===== src/rtl/if_pkg.sv =====
// Shared fetch-stage definitions: jump encoding, redirect priority and default vectors.
package if_pkg;

  // i_con_jump encoding; 11 is unused and means no jump
  typedef enum logic [1:0] {
    JMP_NONE = 2'b00,
    JMP_J    = 2'b01,
    JMP_JR   = 2'b10,
    JMP_RSVD = 2'b11
  } jump_e;

  // Redirect priority, higher value wins
  typedef enum logic [2:0] {
    PRI_NONE = 3'd0,
    PRI_JR   = 3'd1,
    PRI_J    = 3'd2,
    PRI_BR   = 3'd3,
    PRI_EXC  = 3'd4
  } redir_pri_e;

  localparam logic [31:0] DEF_RESET_VEC = 32'h0000_0000;
  localparam logic [31:0] DEF_EXC_VEC   = 32'h0000_0080;

endpackage


===== src/rtl/if_ras.sv =====
// Circular return-address stack: push overwrites oldest when full,
// push+pop together replaces the top in place.
module if_ras #(
  parameter int W     = 32,
  parameter int DEPTH = 4
) (
  input  logic         clk,
  input  logic         rst_n,
  input  logic         push,
  input  logic         pop,
  input  logic [W-1:0] push_data,
  output logic [W-1:0] top,
  output logic         empty,
  output logic         full
);

  localparam int PTR_W = (DEPTH > 1) ? $clog2(DEPTH) : 1;
  localparam int CNT_W = $clog2(DEPTH) + 1;

  logic [W-1:0]     mem [DEPTH];
  logic [PTR_W-1:0] ptr;
  logic [CNT_W-1:0] cnt;

  assign empty = (cnt == '0);
  assign full  = (cnt == CNT_W'(DEPTH));
  assign top   = empty ? '0 : mem[ptr];

  // Pointer and occupancy; a push while full wraps over the oldest entry
  always_ff @(posedge clk or negedge rst_n) begin
    if (!rst_n) begin
      ptr <= '0;
      cnt <= '0;
    end else if (push && !pop) begin
      ptr <= ptr + PTR_W'(1);
      if (!full) cnt <= cnt + CNT_W'(1);
    end else if (pop && !push && !empty) begin
      ptr <= ptr - PTR_W'(1);
      cnt <= cnt - CNT_W'(1);
    end
  end

  // Entry storage, unreset: occupancy alone decides what is visible
  always_ff @(posedge clk) begin
    if (push && pop) mem[ptr] <= push_data;
    else if (push)   mem[ptr + PTR_W'(1)] <= push_data;
  end

endmodule


===== src/rtl/if_pcgen.sv =====
// Fetch PC generator with prioritised redirects, stall-time pending redirect
// and optional return-address stack (enabled by macro IF_PCGEN_RAS_EN).
module if_pcgen
  import if_pkg::*;
#(
  parameter int              ADDR_W    = 32,
  parameter int              JADDR_W   = 26,
  parameter logic [ADDR_W-1:0] RESET_VEC = ADDR_W'(DEF_RESET_VEC),
  parameter logic [ADDR_W-1:0] EXC_VEC   = ADDR_W'(DEF_EXC_VEC),
  parameter int              RAS_DEPTH = 4
) (
  input  logic               i_clk,
  input  logic               i_rst_n,
  input  logic               i_stall,
  input  logic               i_exc,
  input  logic [JADDR_W-1:0] i_addr_jump,
  input  logic [ADDR_W-1:0]  i_addr_jumpr,
  input  logic [ADDR_W-1:0]  i_addr_branch,
  input  logic [1:0]         i_con_jump,
  input  logic               i_con_ifbranch,
  input  logic               i_con_link,
  input  logic               i_con_ret,
  output logic [ADDR_W-1:0]  o_pc,
  output logic [ADDR_W-1:0]  o_pc_plus4,
  output logic               o_pend,
  output logic [ADDR_W-1:0]  o_ras_pred,
  output logic               o_ras_miss
);

  logic [ADDR_W-1:0] pc, pc_plus4, redir_tgt, pend_tgt;
  logic              redir_vld, pend_vld, pend_take;
  redir_pri_e        redir_pri, pend_pri;

  assign pc_plus4   = pc + ADDR_W'(4);
  assign o_pc       = pc;
  assign o_pc_plus4 = pc_plus4;
  assign o_pend     = pend_vld;

  // Resolve this cycle's redirect and whether a stall may (re)load pending
  always_comb begin
    redir_vld = 1'b1;
    redir_pri = PRI_NONE;
    redir_tgt = '0;
    if (i_exc) begin
      redir_pri = PRI_EXC;
      redir_tgt = EXC_VEC;
    end else if (i_con_ifbranch) begin
      redir_pri = PRI_BR;
      redir_tgt = i_addr_branch;
    end else if (i_con_jump == JMP_J) begin
      redir_pri = PRI_J;
      redir_tgt = {{(ADDR_W-JADDR_W){1'b0}}, i_addr_jump};
    end else if (i_con_jump == JMP_JR) begin
      redir_pri = PRI_JR;
      redir_tgt = i_addr_jumpr;
    end else begin
      redir_vld = 1'b0;
    end
    pend_take = i_stall && redir_vld && (!pend_vld || (redir_pri >= pend_pri));
  end

  // PC and pending-valid state: hold on stall, otherwise redirect > pending > +4
  always_ff @(posedge i_clk or negedge i_rst_n) begin
    if (!i_rst_n) begin
      pc       <= RESET_VEC;
      pend_vld <= 1'b0;
      pend_pri <= PRI_NONE;
    end else if (i_stall) begin
      if (pend_take) begin
        pend_vld <= 1'b1;
        pend_pri <= redir_pri;
      end
    end else begin
      pend_vld <= 1'b0;
      pend_pri <= PRI_NONE;
      if (redir_vld)     pc <= redir_tgt;
      else if (pend_vld) pc <= pend_tgt;
      else               pc <= pc_plus4;
    end
  end

  // Pending target payload, qualified by pend_vld
  always_ff @(posedge i_clk) begin
    if (pend_take) pend_tgt <= redir_tgt;
  end

`ifdef IF_PCGEN_RAS_EN
  logic              ras_push, ras_pop, ras_empty, ras_full_unused, ras_miss;
  logic [ADDR_W-1:0] ras_top, ras_ret_addr;

  // Exceptions and stalls leave the stack untouched
  assign ras_push     = !i_stall && !i_exc && i_con_link;
  assign ras_pop      = !i_stall && !i_exc && i_con_ret;
  assign ras_ret_addr = pc_plus4 + ADDR_W'(4);

  if_ras #(
    .W     (ADDR_W),
    .DEPTH (RAS_DEPTH)
  ) u_ras (
    .clk       (i_clk),
    .rst_n     (i_rst_n),
    .push      (ras_push),
    .pop       (ras_pop),
    .push_data (ras_ret_addr),
    .top       (ras_top),
    .empty     (ras_empty),
    .full      (ras_full_unused)
  );

  // Miss flag: compare old top on pop, empty pop always misses, exception clears
  always_ff @(posedge i_clk or negedge i_rst_n) begin
    if (!i_rst_n) begin
      ras_miss <= 1'b0;
    end else if (!i_stall) begin
      if (i_exc)          ras_miss <= 1'b0;
      else if (i_con_ret) ras_miss <= ras_empty ? 1'b1 : (ras_top != i_addr_jumpr);
    end
  end

  assign o_ras_pred = ras_top;
  assign o_ras_miss = ras_miss;
`else
  logic unused_ras;
  assign unused_ras = ^{i_con_link, i_con_ret};
  assign o_ras_pred = '0;
  assign o_ras_miss = 1'b0;
`endif

endmodule


===== config.mk =====
export PLATFORM = ihp-sg13g2
export DESIGN_NAME = if_pcgen
export DESIGN_NICKNAME = d
export VERILOG_FILES = /design/src/rtl/if_pkg.sv /design/src/rtl/if_ras.sv /design/src/rtl/if_pcgen.sv
export SDC_FILE = /design/constraint.sdc
export NUM_CORES = 1
export LEC_CHECK = 0
export BUFFER_PORTS_ARGS = -buffer_cell sg13g2_buf_2
export CAP_MARGIN = 10
export CORE_UTILIZATION = 23
export DETAILED_ROUTE_END_ITERATION = 10
export PLACE_DENSITY = 0.41
export SETUP_SLACK_MARGIN = 0.02
export SLEW_MARGIN = 20
export SYNTH_ARGS = -nofsm -noshare
export SYNTH_HDL_FRONTEND = slang
export SYNTH_SLANG_ARGS = --single-unit
export TNS_END_PERCENT = 50

===== constraint.sdc =====
create_clock -name i_clk -period 1.6 [get_ports i_clk]
set_input_delay 0.16 -clock i_clk [delete_from_list [all_inputs] [get_ports i_clk]]
set_output_delay 0.16 -clock i_clk [all_outputs]
set_load 0.05 [all_outputs]

# == Yosys cells after proc, flatten, opt, wreduce, memory -nomap -nowiden ==
# Index checks and enable logic that the tools add are counted.
# word_totals
ff_bits,68
input_bits,99
output_inout_bits,98
# op_classes
n_addsub,1
order_cmp,1
n_eq_ne,3
mux,18
reduce_logical,4
# ops
cell,count
32-bit 2-to-1 mux,6
32-bit by 3-bit adder with 32-bit output (second input constant),1
3-bit 2-to-1 mux,3
1-bit 2-to-1 mux,7
2-bit 2-to-1 mux,2
3-bit greater-or-equal comparator,1
2-bit by 1-bit == test with 1-bit output (second input constant),1
2-bit == test (second input constant),1
1-bit logical AND,2
2-bit by 1-bit != test with 1-bit output (second input constant),1
1-bit logical NOT,1
1-bit logical OR,1

# == Logic depth before layout (Yosys ltp) ==
# Gate-level depths: netlist of run 1.
# depth
word_depth,10
mapped_depth,8
depth_no_buf,5

# == Least setup slack after synthesis of run 1 ==
# Ideal clock, no wire load.
# synth_path
path_type,register to output
from,reg pc[14] (netlist: o_pc[14])
to,out o_pc_plus4[31]
t_arrival_ns,1.738
required_time_ns,1.440
setup_slack_ns,-0.298
stages_incl_launch_ff,9
path_buffers,3
path_cell_list,dfrbpq_1 -> buf_2 -> nand4_1 -> buf_1 -> nor3_1 -> buf_2 -> and4_1 -> nand3_1 -> xnor2_1
# synth_via
elab_chain_cells,1
# synth_rtl
item,line,rtl
from (decl),if_pcgen.sv:30,"logic [ADDR_W-1:0] pc, pc_plus4, redir_tgt, pend_tgt;"
from (signal assigned),if_pcgen.sv:76,if (redir_vld) pc <= redir_tgt;
from (signal assigned),if_pcgen.sv:77,else if (pend_vld) pc <= pend_tgt;
from (signal assigned),if_pcgen.sv:78,else pc <= pc_plus4;
32-bit by 3-bit adder with 32-bit output,if_pcgen.sv:34,assign pc_plus4 = pc + ADDR_W'(4);
to (decl),if_pcgen.sv:24,"output logic [ADDR_W-1:0] o_pc_plus4,"
# No other way between the ends.

# == Worst setup path after layout of run 1 ==
# layout_path
from,reg pc[10] (netlist: o_pc[10])
to,out o_pc_plus4[22]
# The elaborated chain is that of the path after synthesis.

==> results of run 1 <==
## metrics by stage
step | area, um2 | hold slack (ns)
floorplan | 9419 | 0.2570
global route | 12560 | 0.06575
detailed placement | 11000 | 0.3075
global placement | 11000 | 0.3072
finish | 12560 | 0.06727
CTS | 12420 | 0.05145
## cell type report
type                       instances  area share (%)
clock buffer                      20           6.138
clock inverter                    12          0.5199
inverter                          11          0.4766
multi-input combinational        431           37.98
sequential                        68           26.73
tie                               65           3.755
timing repair buffer             334           24.39
## layout by cell type (no fill, tap or decap), types with 6 or more instances in the layout
| cell type | instances |
|---|---|
| sg13g2_nor4_1 | 6 |
| sg13g2_a221oi_1 | 41 |
| sg13g2_o21ai_1 | 47 |
| sg13g2_nor3_1 | 35 |
| sg13g2_buf_8 | 19 |
| sg13g2_buf_4 | 7 |
| sg13g2_a22oi_1 | 13 |
| sg13g2_nand2_1 | 25 |
| sg13g2_or2_1 | 9 |
| sg13g2_nand2b_1 | 11 |
| sg13g2_nor2_1 | 28 |
| sg13g2_and2_1 | 15 |
| sg13g2_xor2_1 | 11 |
| sg13g2_nand4_1 | 12 |
| sg13g2_tielo | 33 |
| sg13g2_xnor2_1 | 18 |
| sg13g2_dfrbpq_2 | 15 |
| sg13g2_tiehi | 32 |
| sg13g2_buf_16 | 16 |
| sg13g2_buf_2 | 163 |
| sg13g2_inv_1 | 23 |
| sg13g2_mux2_1 | 36 |
| sg13g2_buf_1 | 149 |
| sg13g2_nor2b_1 | 32 |
| sg13g2_nand3_1 | 17 |
| sg13g2_a21oi_1 | 38 |
| sg13g2_dfrbpq_1 | 53 |
## cells by family (layout without fill, tap and decap cells)
family | Yosys count | after routing | share of synthesized area, %
muxes | 36 | 36 | 7.317
AOI/OAI and AO/OA | 144 | 144 | 17.60
DFF | 68 | 68 | 37.32
other | 2 | 65 | 0.1626
xor gates and xnor gates | 29 | 29 | 4.716
and+or+nand+nor | 222 | 222 | 23.21
buffers and inverters | 110 | 377 | 9.675
## state kept, by name, summed over array words and instances (netlist names)
| signal | count |
|---|---|
| pend_pri | 3 |
| o_pc | 32 |
| pend_tgt | 32 |
| o_pend | 1 |
## power by group
| part | switching, mW | internal [mW] | total [mW] |
|---|---|---|---|
| clock network | 0.674 | 1.54 | 2.21 |
| registers | 0.0923 | 2.56 | 2.65 |
| logic | 0.799 | 0.483 | 1.28 |
## cells in the mapped netlist, drive strengths merged
library cell	instances	area [um2]
a22oi	13	141.0
and4	6	87.09
or3	3	38.10
a21o	5	63.50
buf	99	803.8
o21ai	47	426.4
dfrbpq	68	3331
tiehi	1	7.258
nand3	17	154.2
a21oi	38	344.7
a221oi	41	595.1
and3	5	63.50
nand2	27	196.0
nor3	37	335.7
nand4	12	130.6
and2	20	181.4
tielo	1	7.258
or2	9	81.65
inv	11	59.88
mux2	36	653.2
xnor2	18	261.3
or4	4	58.06
nor2b	32	290.3
xor2	11	159.7
nor4	11	152.4
nor2	28	203.2
nand2b	11	99.79
## per-layer routing
| metal | track usage (%) | share of wire, % | up-vias |
|---|---|---|---|
| Metal4 | 0 | 1.5 | 0 |
| Metal5 | 0 | 0 | - |
| Metal2 | 16.02 | 50 | 2405 |
| Metal1 | - | - | 2804 |
| Metal3 | 12.33 | 48 | 88 |
## how the worst max path moves through the flow
stage                     depth (start not counted)                 start                    to
after floorplan                                   5  o_pc[12]$_DFFE_PN0N_        o_pc_plus4[29]
after global routing                              7   o_pc[2]$_DFFE_PN0N_        o_pc_plus4[22]
after global placement                            7  o_pc[11]$_DFFE_PN0N_        o_pc_plus4[24]
after CTS                                         7   o_pc[2]$_DFFE_PN0N_        o_pc_plus4[22]
final                                             7  o_pc[10]$_DFFE_PN0N_        o_pc_plus4[22]
after detailed placement                          8   o_pc[4]$_DFFE_PN0N_  o_pc[30]$_DFFE_PN0N_
## worst max-delay path, delay by kind of cell, from the launching register on
kind	cells	cell delay, ns
buffers and inverters	3	0.38
flip-flops	1	0.20
XOR/XNOR	1	0.14
AND/OR/NAND/NOR	3	0.50
## what timing repair did
| item | 4_1_cts | 5_1_grt |
|---|---|---|
| setup endpoints to repair | 20 | 25 |
| pin swaps | 20 | 18 |
| gates resized for setup | 45 | 19 |
| setup buffers | 47 | 12 |
==> tab_implementation.tex, run 1 <==
\begin{tabular}{lr}
\hline
Metric & Value \\
\hline
\multicolumn{2}{l}{\textbf{Finish}} \\
\quad Signed area change from the synthesized netlist to the final layout & 40.73\% \\
\quad Ratio of cells with drive above 1 in the final layout & 25.08\% \\
\quad Area of combinational cells with multiple inputs & 0.004772 mm2 \\
\quad Final antenna diode count & 0 \\
\quad Number of inserted filler cells in the final layout & 2591 \\
\quad Area occupied by registers & 0.003358 mm2 \\
\quad Post-layout net count & 1027 \\
\quad Non-filler instance count after layout & 941 \\
\quad Utilization after layout & 33.19\% \\
\multicolumn{2}{l}{\textbf{Min path}} \\
\quad Worst hold-check path type & input port to flop \\
\quad Number of instances on the worst hold path & 2 \\
\quad Hold path startpoint & i\_stall \\
\quad Sink of the worst hold path & o\_pc[8]\$\_DFFE\_PN0N\_ \\
\multicolumn{2}{l}{\textbf{STA}} \\
\quad Finish-stage setup viols & 11 \\
\quad Hold violation total from the final report & 0 \\
\quad Pins over their fanout limit & 1 \\
\quad Unrepaired setup endpoints after global routing & true \\
\quad Worst clock skew & 0.006325 ns \\
\quad Aggregate negative setup slack & -0.3419 ns \\
\quad Slew of the pin with the lowest slew margin & 0.3775 ns \\
\quad Post-layout worst setup margin & -0.08135 ns \\
\quad Fin crit period & 1.681 ns \\
\quad Ratio of final minimum period to clock period & 105.1\% \\
\quad Worst slew margin & 84.94\% \\
\quad Max frequency & 594.8 MHz \\
\quad Total count of max-transition violations in the final report & 0 \\
\multicolumn{2}{l}{\textbf{Place}} \\
\quad Worst setup slack after placement & 0.08675 ns \\
\quad Number of I/O port buffers & 161 \\
\quad DP Wirelength & 23.68 mm \\
\quad Placer's final routability congestion estimate & 0.5728 \\
\quad Instance count after placement with tap cells included & 858 \\
\multicolumn{2}{l}{\textbf{Synthesis}} \\
\quad Synthesized instance count & 611 \\
\quad Avg Cell Area, Syn & 14.61 um2 \\
\quad Netlist area before placement & 0.008927 mm2 \\
\quad Post-synthesis sequential element count & 68 \\
\quad Warnings from Yosys & 1 \\
\quad Synth cell types & 31 \\
\quad Part of the Yosys area used for sequential elements & 37.32\% \\
\multicolumn{2}{l}{\textbf{Clock tree}} \\
\quad Sinks on the clock net & 68 \\
\quad Clock insertion delay at the later pin of the skew report & 0.30 ns \\
\quad Number of clock buffers inserted by TritonCTS & 17 \\
\quad Count of hold buffers inserted by post-cts repair & 0 \\
\quad Clock input transition at the sequential cells of the worst setup and hold paths & 0.03 ns \\
\quad CTS H-tree depth & 4 \\
\quad Largest buffer count on any clock path & 2 \\
\quad CTS tree & done \\
\quad Root buffer cell & sg13g2\_buf\_8 \\
\multicolumn{2}{l}{\textbf{Worst setup path}} \\
\quad Capture instance of the worst register-to-register path & o\_pc[18]\$\_DFFE\_PN0N\_ \\
\quad Startpoint types & flop \\
\quad Crit-path cells & and4\_1, nand4\_1, buf\_2, nor4\_2, buf\_2, xor2\_1, buf\_8 \\
\quad Logic depth of the worst register-to-register path & 15 \\
\quad Data arrival time of the critical path & 1.52 ns \\
\quad Data required time at the worst endpoint & 1.44 ns \\
\quad Critical path type & flop to primary output \\
\quad Max FO, Critical Path & 4 \\
\quad Crit path top cell by count & sg13g2\_buf\_2 \\
\quad Worst reg2reg path startpoint & o\_pc[10]\$\_DFFE\_PN0N\_ \\
\quad Crit path max-delay cell type & sg13g2\_dfrbpq\_2 \\
\quad Internal reg-to-reg setup slack & -0.03 ns \\
\quad Largest stage delay, worst path & 0.20 ns \\
\quad Setup crit end kind & primary output \\
\multicolumn{2}{l}{\textbf{Drt}} \\
\quad Detailed Routing Iterations Pass 1 & 7 \\
\quad Vias per std cell & 5.629 \\
\quad Final routed wirelength across all metal layers & 28.64 mm \\
\quad WL Metal3 & 13.82 mm \\
\quad Remaining DRCs & 0 \\
\quad Detailed-routed wire length on Metal4 & 429 um \\
\quad Post-DRT Antenna Nets & 0 \\
\quad DR vias & 5297 \\
\quad Initial drt markers & 296 \\
\quad Metal2 wire length & 14.39 mm \\
\quad Routed wire per std cell & 30.43 um \\
\multicolumn{2}{l}{\textbf{Power}} \\
\quad Lkg Pwr & 1638 nW \\
\quad Design Power & 6.146 mW \\
\quad Peak VDD IR & 8155 uV \\
\quad Cell area power density & 489.2 mW/mm2 \\
\multicolumn{2}{l}{\textbf{Global route}} \\
\quad Via count of the first global-routing pass & 5718 \\
\quad Tot GR Track Use & 7.003\% \\
\quad Wire length of the first global-routing pass & 42.19 mm \\
\quad Grt total ovfl & 0 \\
\quad Number of antenna violations at the first check in global routing & 0 \\
\quad Largest net degree at the start of global routing & 17 \\
\multicolumn{2}{l}{\textbf{Floorplanning}} \\
\quad I/O pin count & 197 \\
\quad Site row count & 51 \\
\quad Tap cell instance count & 0 \\
\quad Die area & 0.05383 mm2 \\
\quad Placeable core region & 0.03785 mm2 \\
\quad Die Span X & 232.0 um \\
\quad Starting density of the core & 23.59\% \\
\quad Vertical extent of the die & 232.0 um \\
\multicolumn{2}{l}{\textbf{Run status}} \\
\quad Outcome & finished, violations left \\
\quad Violated checks & fanout limit, setup timing \\
\multicolumn{2}{l}{\textbf{Job}} \\
\quad \# Max-Cap Violations & 0 \\
\hline
\end{tabular}
(Power assumes the default switching activity.)
==> run 2, diff against run 1 <==
TNS_END_PERCENT = 1   (was 50)
==> tab_implementation.tex, run 2 (synthesis gave the netlist of run 1 again) <==
\begin{tabular}{lr}
\hline
Metric & Value \\
\hline
\multicolumn{2}{l}{\textbf{STA}} \\
\quad Pins over their fanout limit & 1 (unchanged) \\
\quad Slew of the pin with the lowest slew margin & 0.2928 ns (-0.08473 ns) \\
\quad Unrepaired setup endpoints after global routing & true \\
\quad Worst clock skew & 0.004922 ns (-0.001403 ns) \\
\quad Aggregate negative setup slack & -0.2262 ns (+0.1158 ns) \\
\quad Fin crit period & 1.643 ns (-0.03797 ns) \\
\quad Worst slew margin & 88.32\% (+3.4 points) \\
\quad Hold violation total from the final report & 0 (unchanged) \\
\quad Post-layout worst setup margin & -0.04338 ns (+0.03797 ns) \\
\quad Total count of max-transition violations in the final report & 0 (unchanged) \\
\quad Minimum hold slack & 0.1313 ns (+0.06404 ns) \\
\quad Finish-stage setup viols & 7 (-4) \\
\quad Max frequency & 608.5 MHz (+2.3\%) \\
\quad Ratio of final minimum period to clock period & 102.7\% (-2.4 points) \\
\multicolumn{2}{l}{\textbf{Place}} \\
\quad Number of I/O port buffers & 161 (unchanged) \\
\quad DP Wirelength & 23.70 mm (about the same) \\
\quad Placer's final routability congestion estimate & 0.5855 (+2.2\%) \\
\quad Instance count after placement with tap cells included & 861 (+0.35\%) \\
\multicolumn{2}{l}{\textbf{Global route}} \\
\quad Largest net degree at the start of global routing & 17 (unchanged) \\
\quad Grt total ovfl & 0 (unchanged) \\
\quad Number of antenna violations at the first check in global routing & 0 (unchanged) \\
\quad Tot GR Track Use & 7.186\% (+0.18 points) \\
\quad Wire length of the first global-routing pass & 43.47 mm (+3.0\%) \\
\quad Via count of the first global-routing pass & 5901 (+3.2\%) \\
\multicolumn{2}{l}{\textbf{Floorplanning}} \\
\quad Die area & 0.05383 mm2 (unchanged) \\
\quad Vertical extent of the die & 232.0 um (unchanged) \\
\quad Site row count & 51 (unchanged) \\
\quad Tap cell instance count & 0 (unchanged) \\
\quad I/O pin count & 197 (unchanged) \\
\quad Die Span X & 232.0 um (unchanged) \\
\quad Starting density of the core & 23.59\% (unchanged) \\
\quad Placeable core region & 0.03785 mm2 (unchanged) \\
\multicolumn{2}{l}{\textbf{Run status}} \\
\quad Violated checks & fanout limit, setup timing \\
\quad Outcome & finished, violations left \\
\multicolumn{2}{l}{\textbf{Power}} \\
\quad Peak VDD IR & 7262 uV (-11\%) \\
\quad Cell area power density & 491.2 mW/mm2 (+0.41\%) \\
\quad Lkg Pwr & 1652 nW (+0.85\%) \\
\quad Design Power & 6.135 mW (-0.17\%) \\
\multicolumn{2}{l}{\textbf{Finish}} \\
\quad Most frequent cells in the layout & 162 x sg13g2\_buf\_2, 144 x sg13g2\_buf\_1, 52 x sg13g2\_dfrbpq\_1 \\
\quad Ratio of cells with drive above 1 in the final layout & 25.03\% (-0.053 points) \\
\quad Post-layout net count & 1021 (-0.58\%) \\
\quad Signed area change from the synthesized netlist to the final layout & 39.92\% \\
\quad Non-filler instance count after layout & 935 (-0.64\%) \\
\quad Number of inserted filler cells in the final layout & 2564 (-1.0\%) \\
\quad Area of combinational cells with multiple inputs & 0.004768 mm2 (about the same) \\
\quad Area occupied by registers & 0.003360 mm2 (about the same) \\
\quad Final antenna diode count & 0 (unchanged) \\
\quad Most common cell after layout, fill and taps aside & sg13g2\_buf\_2 \\
\multicolumn{2}{l}{\textbf{Drt}} \\
\quad Remaining DRCs & 0 (unchanged) \\
\quad Final routed wirelength across all metal layers & 28.88 mm (+0.85\%) \\
\quad Initial drt markers & 307 (+3.7\%) \\
\quad Detailed Routing Iterations Pass 1 & 4 (-3) \\
\quad Metal2 wire length & 14.41 mm (+0.13\%) \\
\quad Detailed-routed wire length on Metal4 & 616 um (+44\%) \\
\quad Vias per std cell & 5.718 (+1.6\%) \\
\quad Routed wire per std cell & 30.89 um (+1.5\%) \\
\quad Post-DRT Antenna Nets & 0 (unchanged) \\
\quad WL Metal3 & 13.85 mm (+0.23\%) \\
\quad DR vias & 5346 (+0.93\%) \\
\multicolumn{2}{l}{\textbf{Clock tree}} \\
\quad CTS H-tree depth & 4 (unchanged) \\
\quad Largest buffer count on any clock path & 2 (unchanged) \\
\quad Number of clock buffers inserted by TritonCTS & 17 (unchanged) \\
\quad CTS tree & done \\
\quad Root buffer cell & sg13g2\_buf\_8 \\
\quad Clock insertion delay at the later pin of the skew report & 0.30 ns (about the same) \\
\quad Count of hold buffers inserted by post-cts repair & 0 (unchanged) \\
\quad Clock input transition at the sequential cells of the worst setup and hold paths & 0.03 ns (about the same) \\
\quad Sinks on the clock net & 68 (unchanged) \\
\multicolumn{2}{l}{\textbf{Worst setup path}} \\
\quad Worst reg2reg path startpoint & o\_pc[2]\$\_DFFE\_PN0N\_ \\
\quad Internal reg-to-reg setup slack & 0.02 ns (+0.05 ns) \\
\quad Capture instance of the worst register-to-register path & o\_pc[18]\$\_DFFE\_PN0N\_ \\
\quad Setup crit end kind & primary output \\
\quad Data arrival time of the critical path & 1.48 ns (-0.04 ns) \\
\quad Data required time at the worst endpoint & 1.44 ns (about the same) \\
\quad Max FO, Critical Path & 4 (unchanged) \\
\quad Startpoint types & flop \\
\quad Logic depth of the worst register-to-register path & 14 (-1) \\
\quad Critical path type & flop to primary output \\
\multicolumn{2}{l}{\textbf{Job}} \\
\quad \# Max-Cap Violations & 0 (unchanged) \\
\multicolumn{2}{l}{\textbf{Min path}} \\
\quad Number of instances on the worst hold path & 2 (unchanged) \\
\quad Sink of the worst hold path & o\_pc[8]\$\_DFFE\_PN0N\_ \\
\quad Worst hold-check path type & input port to flop \\
\quad Hold path startpoint & i\_stall \\
\hline
\end{tabular}
-- run 2: cell count changes in the layout (fill, tap and decap cells not counted), moves of 3 or more --
cell / delta
sg13g2_buf_4: +3
sg13g2_buf_8: -3
sg13g2_and2_1: +3
sg13g2_and2_2: -3
sg13g2_buf_1: -5
-- run 2: power by group --
group          switching, mW  internal (mW)
sequential            0.0932           2.56
clock                  0.661           1.54
combinational          0.807          0.477
-- run 2: worst max path at each step --
stage	end	startpoint	cells past startpoint
2_1_floorplan	o_pc_plus4[29]	o_pc[12]$_DFFE_PN0N_	5
3_3_place_gp	pend_tgt[12]$_DFFE_PP_	i_con_jump[1]	9
3_5_place_dp	pend_tgt[12]$_DFFE_PP_	i_con_jump[1]	9
4_1_cts	o_pc_plus4[29]	o_pc[7]$_DFFE_PN0N_	7
5_1_grt	o_pc_plus4[29]	o_pc[14]$_DFFE_PN0N_	8
6_report	o_pc_plus4[22]	o_pc[2]$_DFFE_PN0N_	7
-- run 2: per-stage QoR --
step / cell area, um2 / setup WS, ns / utilization [%]
global route: 12490 / -0.1922 / 33.00
finish: 12490 / -0.04338 / 33.00
detailed placement: 11050 / 0.04974 / 29.20
CTS: 12450 / -0.07710 / 32.89
floorplan: 9419 / -0.1296 / -
global placement: 11050 / 0.06924 / 29.20
-- run 2: timing repair --
action | in CTS | in global routing
pin swaps | 14 | 12
setup endpoints to repair | 22 | 25
setup buffers | 39 | 5
resized for setup | 48 | 7
-- run 2: final cells by class --
| cell class | count | share of cell area [%] |
|---|---|---|
| Multi-Input combinational cell | 431 | 38.18 |
| Sequential cell | 68 | 26.90 |
| Timing Repair Buffer | 328 | 23.95 |
| Clock buffer | 20 | 6.174 |
| Tie cell | 65 | 3.777 |
| Clock inverter | 12 | 0.5230 |
| Inverter | 11 | 0.4939 |
-- run 2: worst max-delay path, cell delays in order (launching register included) --
cell             delay (ns)
sg13g2_dfrbpq_2        0.20
sg13g2_and4_2          0.22
sg13g2_nand4_1         0.14
sg13g2_buf_1           0.11
sg13g2_buf_2           0.10
sg13g2_nor4_2          0.13
sg13g2_xor2_1          0.15
sg13g2_buf_4           0.14
-- run 2: routing by layer --
metal	up-vias	share of wire, %	track usage (%)
Metal2	2488	50	16.81
Metal4	2	2.1	0.008085
Metal1	2776	-	-
Metal5	-	0.014	0
Metal3	80	48	12.35
==> run 3, diff against run 2 <==
CORE_UTILIZATION = 30   (was 23)
PLACE_DENSITY = 0.51   (was 0.41)
==> tab_implementation.tex, run 3 (synthesis gave the netlist of run 1 again) <==
\begin{tabular}{lr}
\hline
Metric & Value \\
\hline
\multicolumn{2}{l}{\textbf{Place}} \\
\quad Instance count after placement with tap cells included & 844 (-2.0\%) \\
\quad Placer's final routability congestion estimate & 0.5817 (-0.65\%) \\
\quad DP Wirelength & 22.04 mm (-7.0\%) \\
\quad Number of I/O port buffers & 161 (unchanged) \\
\quad Cell area after placement & 0.01088 mm2 (-1.5\%) \\
\multicolumn{2}{l}{\textbf{Drt}} \\
\quad Final routed wirelength across all metal layers & 27.50 mm (-4.8\%) \\
\quad DR vias & 5388 (+0.79\%) \\
\quad WL Metal3 & 12.80 mm (-7.6\%) \\
\quad Initial drt markers & 289 (-5.9\%) \\
\quad Routed wire per std cell & 30.03 um (-2.8\%) \\
\quad Detailed-routed wire length on Metal4 & 560 um (-9.1\%) \\
\quad Vias per std cell & 5.882 (+2.9\%) \\
\quad Remaining DRCs & 0 (unchanged) \\
\quad Detailed Routing Iterations Pass 1 & 5 (+1) \\
\quad Post-DRT Antenna Nets & 0 (unchanged) \\
\quad Metal2 wire length & 14.15 mm (-1.8\%) \\
\multicolumn{2}{l}{\textbf{STA}} \\
\quad Worst clock skew & 0.01608 ns (+0.01115 ns) \\
\quad Fin crit period & 1.693 ns (+0.04974 ns) \\
\quad Hold violation total from the final report & 0 (unchanged) \\
\quad Worst slew margin & 88.08\% (-0.24 points) \\
\quad Minimum hold slack & 0.09852 ns (-0.03280 ns) \\
\quad Finish-stage setup viols & 18 (+11) \\
\quad Pins over their fanout limit & 1 (unchanged) \\
\quad Unrepaired setup endpoints after global routing & true \\
\quad Max frequency & 590.6 MHz (-2.9\%) \\
\quad Post-layout worst setup margin & -0.09312 ns (-0.04974 ns) \\
\quad Total count of max-transition violations in the final report & 0 (unchanged) \\
\quad Ratio of final minimum period to clock period & 105.8\% (+3.1 points) \\
\quad Slew of the pin with the lowest slew margin & 0.2988 ns (+0.005996 ns) \\
\quad Aggregate negative setup slack & -1.030 ns (-0.8042 ns) \\
\multicolumn{2}{l}{\textbf{Min path}} \\
\quad Worst hold-check path type & input port to asynchronous set/reset pin \\
\multicolumn{2}{l}{\textbf{Clock tree}} \\
\quad Clock insertion delay at the later pin of the skew report & 0.31 ns (about the same) \\
\quad CTS H-tree depth & 4 (unchanged) \\
\quad Sinks on the clock net & 68 (unchanged) \\
\quad Root buffer cell & sg13g2\_buf\_8 \\
\quad CTS tree & done \\
\quad Count of hold buffers inserted by post-cts repair & 0 (unchanged) \\
\quad Clock input transition at the sequential cells of the worst setup and hold paths & 0.03 ns (about the same) \\
\quad Number of clock buffers inserted by TritonCTS & 17 (unchanged) \\
\quad Largest buffer count on any clock path & 2 (unchanged) \\
\multicolumn{2}{l}{\textbf{Finish}} \\
\quad Area of all placed cells without fillers & 0.01231 mm2 (-1.5\%) \\
\quad Most common cell after layout, fill and taps aside & sg13g2\_buf\_2 \\
\quad Number of inserted filler cells in the final layout & 1898 (-26\%) \\
\quad Signed area change from the synthesized netlist to the final layout & 37.89\% \\
\quad Post-layout net count & 1002 (-1.9\%) \\
\quad Most frequent cells in the layout & 160 x sg13g2\_buf\_2, 130 x sg13g2\_buf\_1, 49 x sg13g2\_dfrbpq\_1 \\
\quad Area occupied by registers & 0.003366 mm2 (+0.16\%) \\
\quad Area of combinational cells with multiple inputs & 0.004763 mm2 (-0.11\%) \\
\quad Non-filler instance count after layout & 916 (-2.0\%) \\
\quad Ratio of cells with drive above 1 in the final layout & 25.33\% (+0.30 points) \\
\quad Final antenna diode count & 0 (unchanged) \\
\multicolumn{2}{l}{\textbf{Floorplanning}} \\
\quad Tap cell instance count & 0 (unchanged) \\
\quad I/O pin count & 197 (unchanged) \\
\quad Placeable core region & 0.02923 mm2 (-23\%) \\
\quad Vertical extent of the die & 207.5 um (-11\%) \\
\quad Site row count & 45 (-12\%) \\
\quad Die Span X & 207.5 um (-11\%) \\
\quad Die area & 0.04306 mm2 (-20\%) \\
\quad Starting density of the core & 30.54\% (+7.0 points) \\
\multicolumn{2}{l}{\textbf{Run status}} \\
\quad Violated checks & fanout limit, setup timing \\
\quad Outcome & finished, violations left \\
\multicolumn{2}{l}{\textbf{Power}} \\
\quad Lkg Pwr & 1121 nW (-32\%) \\
\quad Design Power & 6.103 mW (-0.52\%) \\
\quad Peak VDD IR & 9792 uV (+35\%) \\
\quad Cell area power density & 495.8 mW/mm2 (+0.95\%) \\
\multicolumn{2}{l}{\textbf{Job}} \\
\quad \# Max-Cap Violations & 0 (unchanged) \\
\multicolumn{2}{l}{\textbf{Global route}} \\
\quad Number of antenna violations at the first check in global routing & 0 (unchanged) \\
\quad Largest net degree at the start of global routing & 17 (unchanged) \\
\quad Tot GR Track Use & 8.425\% (+1.2 points) \\
\quad Wire length of the first global-routing pass & 40.36 mm (-7.2\%) \\
\quad Grt total ovfl & 0 (unchanged) \\
\quad Via count of the first global-routing pass & 5669 (-3.9\%) \\
\multicolumn{2}{l}{\textbf{Worst setup path}} \\
\quad Startpoint types & flop \\
\quad Data required time at the worst endpoint & 1.44 ns (about the same) \\
\quad Critical path type & flop to primary output \\
\quad Setup crit end kind & primary output \\
\quad Data arrival time of the critical path & 1.53 ns (+0.05 ns) \\
\quad Max FO, Critical Path & 4 (unchanged) \\
\hline
\end{tabular}
## run 3: changes by cell type in the layout (fill, tap and decap cells not counted), sizes merged
cell  change
buf      -19
## run 3: final timing paths
path / cells after the start / to / from / slack [ns]
worst max-delay path: 7 / o_pc_plus4[25] / o_pc[13]$_DFFE_PN0N_ / -0.09
worst min-delay path: 1 / o_pc[14]$_DFFE_PN0N_ / i_rst_n / 0.1
worst max register to register: 14 / o_pc[18]$_DFFE_PN0N_ / o_pc[13]$_DFFE_PN0N_ / -0.03
worst min register to register: 2 / o_pc[0]$_DFFE_PN0P_ / o_pc[0]$_DFFE_PN0P_ / 0.31
max in group asynchronous: 3 / o_pc[1]$_DFFE_PN0P_ / i_rst_n / 0.99
min in group i_clk: 4 / pend_pri[0]$_DFFE_PN0P_ / i_exc / 0.11
## run 3: metal layers
metal	GRT usage [%]	vias to the layer above	part of all wire, %
Metal3	14.25	119	47
Metal4	0	0	2.0
Metal2	19.97	2531	51
Metal1	-	2738	-
Metal5	0	-	0
## run 3: power by group
part | total, mW | switching (mW) | internal (mW)
sequential | 2.66 | 0.104 | 2.56
combinational | 1.24 | 0.786 | 0.457
clock | 2.20 | 0.657 | 1.54
total | 6.10 | 1.55 | 4.56
## run 3: per-stage QoR
step | setup slack [ns] | util (%)
floorplan | -0.1296 | -
global placement | 0.07565 | 37.24
detailed placement | 0.01905 | 37.24
CTS | -0.07178 | 41.63
global route | -0.2311 | 42.11
finish | -0.09312 | 42.11
## run 3: timing repair
| item | CTS | global route |
|---|---|---|
| setup buffers | 35 | 5 |
| pin swaps | 15 | 9 |
| endpoints found under the hold margin | 0 | 0 |
| gates resized for setup | 33 | 19 |
| endpoints found under the setup margin | 20 | 23 |
## run 3: cell type report
| class | instances | area share [%] |
|---|---|---|
| clock buffers | 20 | 6.265 |
| clock inverters | 12 | 0.5307 |
| inverters | 11 | 0.5012 |
| multi-input cells | 431 | 38.69 |
| flip-flops and latches | 68 | 27.34 |
| tie cells | 65 | 3.833 |
| repair buffers | 309 | 22.83 |
## run 3: critical path: stages (launching register included)
cell and delay [ns]:
sg13g2_dfrbpq_2 0.20, sg13g2_nand4_1 0.17, sg13g2_nor4_2 0.21, sg13g2_buf_2 0.14
sg13g2_buf_8 0.08, sg13g2_and3_2 0.15, sg13g2_xor2_1 0.15, sg13g2_buf_8 0.12
